--- src/rtl/alu_control_decoder.sv ---
// Registered ALU-control decoder: maps opcode/funct to a 4-bit ALU select plus an
// illegal-combination flag, captured one cycle after an enabled edge.
module alu_control_decoder (
  input  logic       clk,
  input  logic       rst_n,
  input  logic       en,
  input  logic [5:0] alu_op,
  input  logic [5:0] funct,
  output logic [3:0] alu_control,
  output logic       illegal
);

  localparam logic [3:0] ALU_AND  = 4'b0000;
  localparam logic [3:0] ALU_OR   = 4'b0001;
  localparam logic [3:0] ALU_ADD  = 4'b0010;
  localparam logic [3:0] ALU_SLL  = 4'b0011;
  localparam logic [3:0] ALU_SRL  = 4'b0100;
  localparam logic [3:0] ALU_SUB  = 4'b0110;
  localparam logic [3:0] ALU_SLT  = 4'b0111;
  localparam logic [3:0] ALU_SLTU = 4'b1000;
  localparam logic [3:0] ALU_NOR  = 4'b1100;

  localparam logic [5:0] OP_RTYPE = 6'h00;
  localparam logic [5:0] OP_BEQ   = 6'h04;
  localparam logic [5:0] OP_ADDI  = 6'h08;
  localparam logic [5:0] OP_ANDI  = 6'h0C;
  localparam logic [5:0] OP_ORI   = 6'h0D;
  localparam logic [5:0] OP_LH    = 6'h21;
  localparam logic [5:0] OP_LW    = 6'h23;
  localparam logic [5:0] OP_LHU   = 6'h25;
  localparam logic [5:0] OP_SW    = 6'h2B;

  // Returns {illegal, select}; unsupported combinations fall back to ADD.
  function automatic logic [4:0] decode(input logic [5:0] op, input logic [5:0] fn);
    logic [3:0] sel;
    logic       bad;
    sel = ALU_ADD;
    bad = 1'b0;
    if (op == OP_RTYPE) begin
      case (fn)
        6'h20, 6'h21: sel = ALU_ADD;
        6'h22, 6'h23: sel = ALU_SUB;
        6'h24:        sel = ALU_AND;
        6'h25:        sel = ALU_OR;
        6'h27:        sel = ALU_NOR;
        6'h2A:        sel = ALU_SLT;
        6'h2B:        sel = ALU_SLTU;
        6'h00:        sel = ALU_SLL;
        6'h02:        sel = ALU_SRL;
        default:      bad = 1'b1;
      endcase
    end else begin
      case (op)
        OP_ADDI, OP_LW, OP_LH, OP_LHU, OP_SW: sel = ALU_ADD;
        OP_ANDI: sel = ALU_AND;
        OP_ORI:  sel = ALU_OR;
        OP_BEQ:  sel = ALU_SUB;
        default: bad = 1'b1;
      endcase
    end
    return {bad, sel};
  endfunction

  logic [3:0] ctrl_p0;
  logic       illegal_p0;
  logic [3:0] ctrl_p1;
  logic       illegal_p1;

  // Stage p0: combinational decode
  always_comb begin
    {illegal_p0, ctrl_p0} = decode(alu_op, funct);
  end

  // Stage p1: registered result, held while en is low
  always_ff @(posedge clk or negedge rst_n) begin
    if (!rst_n) begin
      ctrl_p1    <= ALU_AND;
      illegal_p1 <= 1'b0;
    end else if (en) begin
      ctrl_p1    <= ctrl_p0;
      illegal_p1 <= illegal_p0;
    end
  end

  assign alu_control = ctrl_p1;
  assign illegal     = illegal_p1;

endmodule

--- config.mk ---
export PLATFORM = asap7
export DESIGN_NAME = alu_control_decoder
export DESIGN_NICKNAME = d
export VERILOG_FILES = /design/src/rtl/alu_control_decoder.sv
export SDC_FILE = /design/constraint.sdc
export NUM_CORES = 1
export LEC_CHECK = 0
export BUFFER_PORTS_ARGS = -buffer_cell BUFx2_ASAP7_75t_R
export CAP_MARGIN = 20
export CORE_UTILIZATION = 51
export CORNER = TC
export CTS_CLUSTER_SIZE = 30
export DETAILED_ROUTE_END_ITERATION = 7
export PLACE_DENSITY = 0.81
export SYNTH_ARGS = -nofsm -noshare
export SYNTH_HDL_FRONTEND = slang
export SYNTH_SLANG_ARGS = --single-unit
--- constraint.sdc ---
# times in ps, capacitances in fF
create_clock -name clk -period 190 [get_ports clk]
set_input_delay 9.5 -clock clk [delete_from_list [all_inputs] [get_ports clk]]
set_output_delay 9.5 -clock clk [all_outputs]
set_load 3 [all_outputs]
==> metrics, run 1 <==
status finished, final reports clean; vias in the first global route between 800 and 900; Req. time, crit path between 200 and 250 ps; Hold Crit Class input port to flop; total placed cells including tap cells between 100 and 150; share of layout cells above drive strength 1 0.453; Syn Area/Cell 0.111 um2; GRT busiest layer M3; TritonCTS clock tree done; Final setup viols 0; final WL 181 um; global router's overall resource usage 0.0689; setup TNS 0 ps; 1st-pass router iterations 3; Initial Util 0.559; Vias/cell 5.46; Layout Area Growth over Synthesis 43.3%; Reg clk slew, reported paths 12 ps; worst slew pin tran 34.0 ps; IO buf count 19; Core Area 15.3 um2; fillers just under 90; vias after detailed routing around 790; Site Rows 14; maximum number of pins on one net before global-route repair 9; Synth Warn # 1; num ports 20; worst skew pair latency 35 ps; HPWL after DPL 163 um; critical path arrival approximately 160 ps; clk buf depth 2; crit share post-route 0.787; Layout Utilization 0.801; Mapped Cells just under 80; post-synthesis cell type count 26; Placer Congestion 0.474; Final Hold Viols 0; fmax 6690 MHz; Worst Setup End Kind flop; cts hold-fix bufs 3; M3 usage 0.148; Worst Path Max Fanout 4; area leader, netlist DFFASRHQNx1; H-tree depth 1; grt total ovfl 0; RSZ-0062 raised after global routing no; top cells by area, synth DFFASRHQNx1, OR3x1, INVx1; total chip power ~98 uW; Synth top area share 0.221; Post-DRT Antenna Nets 0; clk_skew 0 ps; Initial DRC Count 21; DRC 0; Nets 133; Num CTS Buffers 3; M4 usage 0.0213; clock root buffer BUFx2; Leakage 9.29 nW; element type at the critical path start input port; Cell Pwr Density approximately 8000 mW/mm2; min cycle time layout 149 ps; clock sinks 5; M2 Usage GRT 0.127; CTS-repair resized insts 0; Layout Cells excl Fill 145; number of max-cap violations 0; Max Slew Vio Count 0; drt wl/cell approximately 1.2 um; first-pass GRT wire length 321 um; die width 6.10 um; postcts setup bufs 0; antenna cells 0; die height about 6.1 um; Post-Syn Area 8.56 um2; crit path kind input port to flop; peak supply drop 2.61 mV; Yosys reg bits 5; slew margin rel. 0.894; full die area 37.2 um2; register area share after synthesis 0.221
[worst max-delay path, stage by stage]
cell	delay (ps)
BUFx2	21
BUFx3	23
OR3x1	35
AOI21x1	14
OA211x2	28
AOI211x1	13
OAI22x1	19
[state kept, by name (all words and copies together) (netlist names)]
register / flops
alu_control: 4
illegal: 1
[power by group]
group	switching [mW]	internal [mW]	leakage, nW
logic	0.0203	0.0208	8.22
registers	0.000946	0.0224	0.800
clock network	0.0128	0.0210	0.273
[routing by layer]
| layer | routed length, um | vias to the layer above |
|---|---|---|
| M4 | 16 | 12 |
| M1 | - | 344 |
| M7 | 0 | - |
| M2 | 59 | 398 |
| M6 | 0 | 0 |
| M3 | 92 | 38 |
| M5 | 12 | 0 |
[placed cells by master, fill, tap and decap left out, types with 2 or more instances in the layout]
master and n:
BUFx3 13, OR4x1 2, AO21x1 6, OR5x1 3, OAI21x1 2, OA21x2 3
DFFASRHQNx1 5, NAND2x1 5, NOR2x1 3, OA211x2 3, OR3x1 9, OAI22x1 2
AO221x1 2, AND3x1 2, BUFx2 26, OR2x2 2, INVx1 15, TIEHIx1 5
[through the flow]
step | setup slack, ps | instance area [um2] | hold slack (ps)
final | 40.5 | 12.3 | 9.46
after global routing | 36.9 | 12.3 | 9.36
after CTS | 41.1 | 12.3 | 8.90
after detailed placement | -1.10 | 11.8 | 5.65
after global placement | 0.394 | 11.8 | 5.50
after floorplan | 8.17 | 8.73 | -11.7
[path summary, 6_finish.rpt]
| kind | startpoint | end | slack, ps | depth (start not counted) |
|---|---|---|---|---|
| hold reg to reg | alu_control[2] | alu_control[2] | 57 | 1 |
| min in group asynchronous | rst_n | alu_control[1] | 13 | 4 |
| setup reg to reg | alu_control[0] | alu_control[0] | 74 | 2 |
| setup / recovery | funct[5] | alu_control[1] | 41 | 7 |
| hold / removal | en | alu_control[3] | 9 | 3 |
| max in group asynchronous | rst_n | alu_control[0] | 160 | 4 |
[synthesized netlist by cell type]
master,instances
INVx1,15
OR3x1,9
AO21x1,6
DFFASRHQNx1,5
NAND2x1,5
NOR2x1,3
OA211x2,3
OA21x2,3
OR5x1,3
AND3x1,2
AO221x1,2
BUFx3,2
BUFx6f,2
OAI21x1,2
OAI22x1,2
OR2x2,2
OR4x1,2
AND2x2,1
AOI211x1,1
AOI21x1,1
MAJx2,1
NAND2x2,1
NOR3x1,1
OR5x2,1
TIEHIx1,1
XNOR2x2,1
[logic make-up after synthesis]
logic type      Yosys count  share of synthesized area
other cells               1                    0.00511
flops                     5                      0.221
compound gates           20                      0.267
xor+xnor                  1                     0.0187
simple gates             30                      0.341
buf+inv                  19                      0.131
fa+ha+maj                 1                     0.0153
[final cells by class]
type / count / area [um2] / area share
clock buffer: 4 / 0.292 / 0.0238
inverter: 15 / 0.656 / 0.0535
multi-input combinational: 52 / 5.50 / 0.448
sequential: 5 / 1.90 / 0.155
tap: 28 / 0.816 / 0.0666
tie: 5 / 0.219 / 0.0178
timing repair buffer: 36 / 2.89 / 0.235
(Power assumes the default switching activity.)
==> inputs of run 2 (changes only) <==
Clock period 190 ps to 151 ps, I/O delays scaled along.
==> metrics, run 2 (synthesis gave the netlist of run 1 again) <==
Bufs and invs on worst path 3 (+1); H-tree depth 1 (unchanged); Hold Crit Endpoint alu_control[1]; placed inst area 12.5 um2 (+6.2%); RSZ-0062 raised after global routing no; clock root buffer BUFx2; first-pass GRT wire length 345 um (+7.5%); maximum number of pins on one net before global-route repair 9 (unchanged); total chip power 129 uW (+31%); crit path kind input port to flop; worst slew pin tran 32.3 ps (-1.74 ps); HPWL after DPL 172 um (+5.5%); Num CTS Buffers 3 (unchanged); final WL 204 um (+13%); vias in the first global route 891 (+6.2%); Site Rows 14 (unchanged); Nets 141 (+6.0%); WHS Path Cells 3 (unchanged); worst skew pair latency 35 ps (about the same); TritonCTS clock tree done; Leakage 10.6 nW (+14%); Reg2Reg Depth 2 (unchanged); Placer Congestion 0.480 (+1.4%); vias after detailed routing 874 (+10%); Layout Utilization 0.855 (+0.0543); R2R Path End alu_control[0]; Hold Crit Class input port to flop; Post-DRT Antenna Nets 0 (unchanged); max reg flops 4 (unchanged); Initial DRC Count 17 (-19%); Layout Area Growth over Synthesis 53.0%; peak supply drop 3.47 mV (+33%); Reg clk slew, reported paths 13 ps (about the same); RR Startpoint alu_control[0]; Slowest cell on crit path OR3x1; clk buf depth 2 (unchanged); combinational power share 0.444 (+0.026); clock share of power 0.330 (-0.015); Final Hold Viols 0 (unchanged); cell internal pwr 84.6 uW (+32%); Most common cell on crit path OR3x1; Largest stage delay, worst path 33 ps (-2 ps); Worst Setup End Kind flop; crit share post-route 0.981; Sequential Power Share 0.226 (-0.011); global router's overall resource usage 0.0749 (+0.00598); Max Slew Vio Count 0 (unchanged); Hold WS 7.88 ps (-1.58 ps); cell family with most CP delay simple AND/OR/NAND/NOR gates; Switch Pwr 44.6 uW (+31%); Initial Util 0.559 (unchanged); status finished, final reports clean; 1st-pass router iterations 2 (-1); full die area 37.2 um2 (unchanged); commonest non-fill, non-tap cells in the layout BUFx2, BUFx3, INVx1; clk_skew 0 ps (unchanged); fillers 74 (-17%); grt total ovfl 0 (unchanged); antenna cells 0 (unchanged); Worst Path Max Fanout 5 (+1); share of layout cells above drive strength 1 0.504 (+0.0510); slew margin rel. 0.899 (+0.00544); Vias/cell 5.71 (+4.6%); post-route cell area 13.1 um2 (+6.8%); element type at the critical path start input port; min cycle time layout approximately 150 ps; drt wl/cell 1.33 um (+6.8%); Sw Share 0.345 (-0.00174); IO buf count 19 (unchanged); Req. time, crit path 167 ps (-38 ps); most common cell after layout, fill and taps aside BUFx2; critical path arrival 164 ps (about the same); num ports 20 (unchanged); fmax 6750 MHz; Core Area 15.3 um2 (unchanged); Hold Path Origin en; Final setup viols 0 (unchanged); number of max-cap violations 0 (unchanged); DRC 0 (unchanged); die width 6.10 um (unchanged); Cell Pwr Density 9870 mW/mm2 (+23%); R2R Setup Slk 35 ps (-39 ps); crit path cell chain BUFx2 -> BUFx3 -> INVx1 -> OR3x1 -> OA211x2 -> OR3x1 -> OAI21x1; clock sinks 5 (unchanged); die height 6.10 um (unchanged)
-- run 2: cell count changes in the layout (fill, tap and decap cells not counted), sizes merged --
cell  delta
BUF      +8
-- run 2: how the worst max path moves through the flow --
stage	start	cells past startpoint	to	slack, ps
after floorplan	funct[2]	6	alu_control[2]	-20
after global placement	funct[5]	6	alu_control[2]	-42
after detailed placement	funct[5]	6	alu_control[2]	-45
after CTS	funct[5]	6	alu_control[2]	0.5
after global routing	alu_control[3]	2	alu_control[3]	0.9
final	funct[1]	7	alu_control[2]	3
-- run 2: worst reg2reg max path, stage by stage, from the launching register on --
cell and delay (ps):
DFFASRHQNx1 55, INVx1 14, AO221x1 30
-- run 2: stage by stage --
| step | worst slack (ps) | TNS [ps] | cells |
|---|---|---|---|
| after floorplan | -20.2 | -34.5 | 81 |
| after global placement | -41.7 | -153 | 145 |
| after detailed placement | -45.0 | -164 | 145 |
| after CTS | 0.543 | 0 | 152 |
| after global routing | 0.919 | 0 | 153 |
| final | 2.93 | 0 | 153 |
-- run 2: cell type report --
type / instances / area [um2] / area share
Clock buffer: 4 / 0.292 / 0.0223
Multi-Input combinational cell: 52 / 5.50 / 0.420
Tie cell: 5 / 0.219 / 0.0167
Tap cell: 28 / 0.816 / 0.0624
Sequential cell: 5 / 1.90 / 0.145
Inverter: 15 / 0.714 / 0.0546
Timing Repair Buffer: 44 / 3.66 / 0.280
-- run 2: power groups by stage --
stage | Sequential, mW | Combinational, mW | Clock [mW]
after floorplan | 0.0297 | 0.0335 | 0
after global placement | 0.0298 | 0.0542 | 0
after detailed placement | 0.0298 | 0.0553 | 0
after CTS | 0.0293 | 0.0566 | 0.0427
after global routing | 0.0293 | 0.0598 | 0.0453
final | 0.0292 | 0.0573 | 0.0426
-- run 2: timing repair --
action	4_1_cts	5_1_grt
endpoints found under the hold margin	5	0
pin swaps	1	1
setup endpoints to repair	1	2
setup buffers	0	1
gates resized for setup	0	1
hold buffers	3	0
-- run 2: routing by layer --
metal	vias to the layer above	GRT usage	routed length (um)
M1	360	-	-
M2	446	0.132	67
M5	0	0.0425	10
M4	11	0.0142	17
M7	-	0	0
M6	0	0	0
M3	57	0.173	108
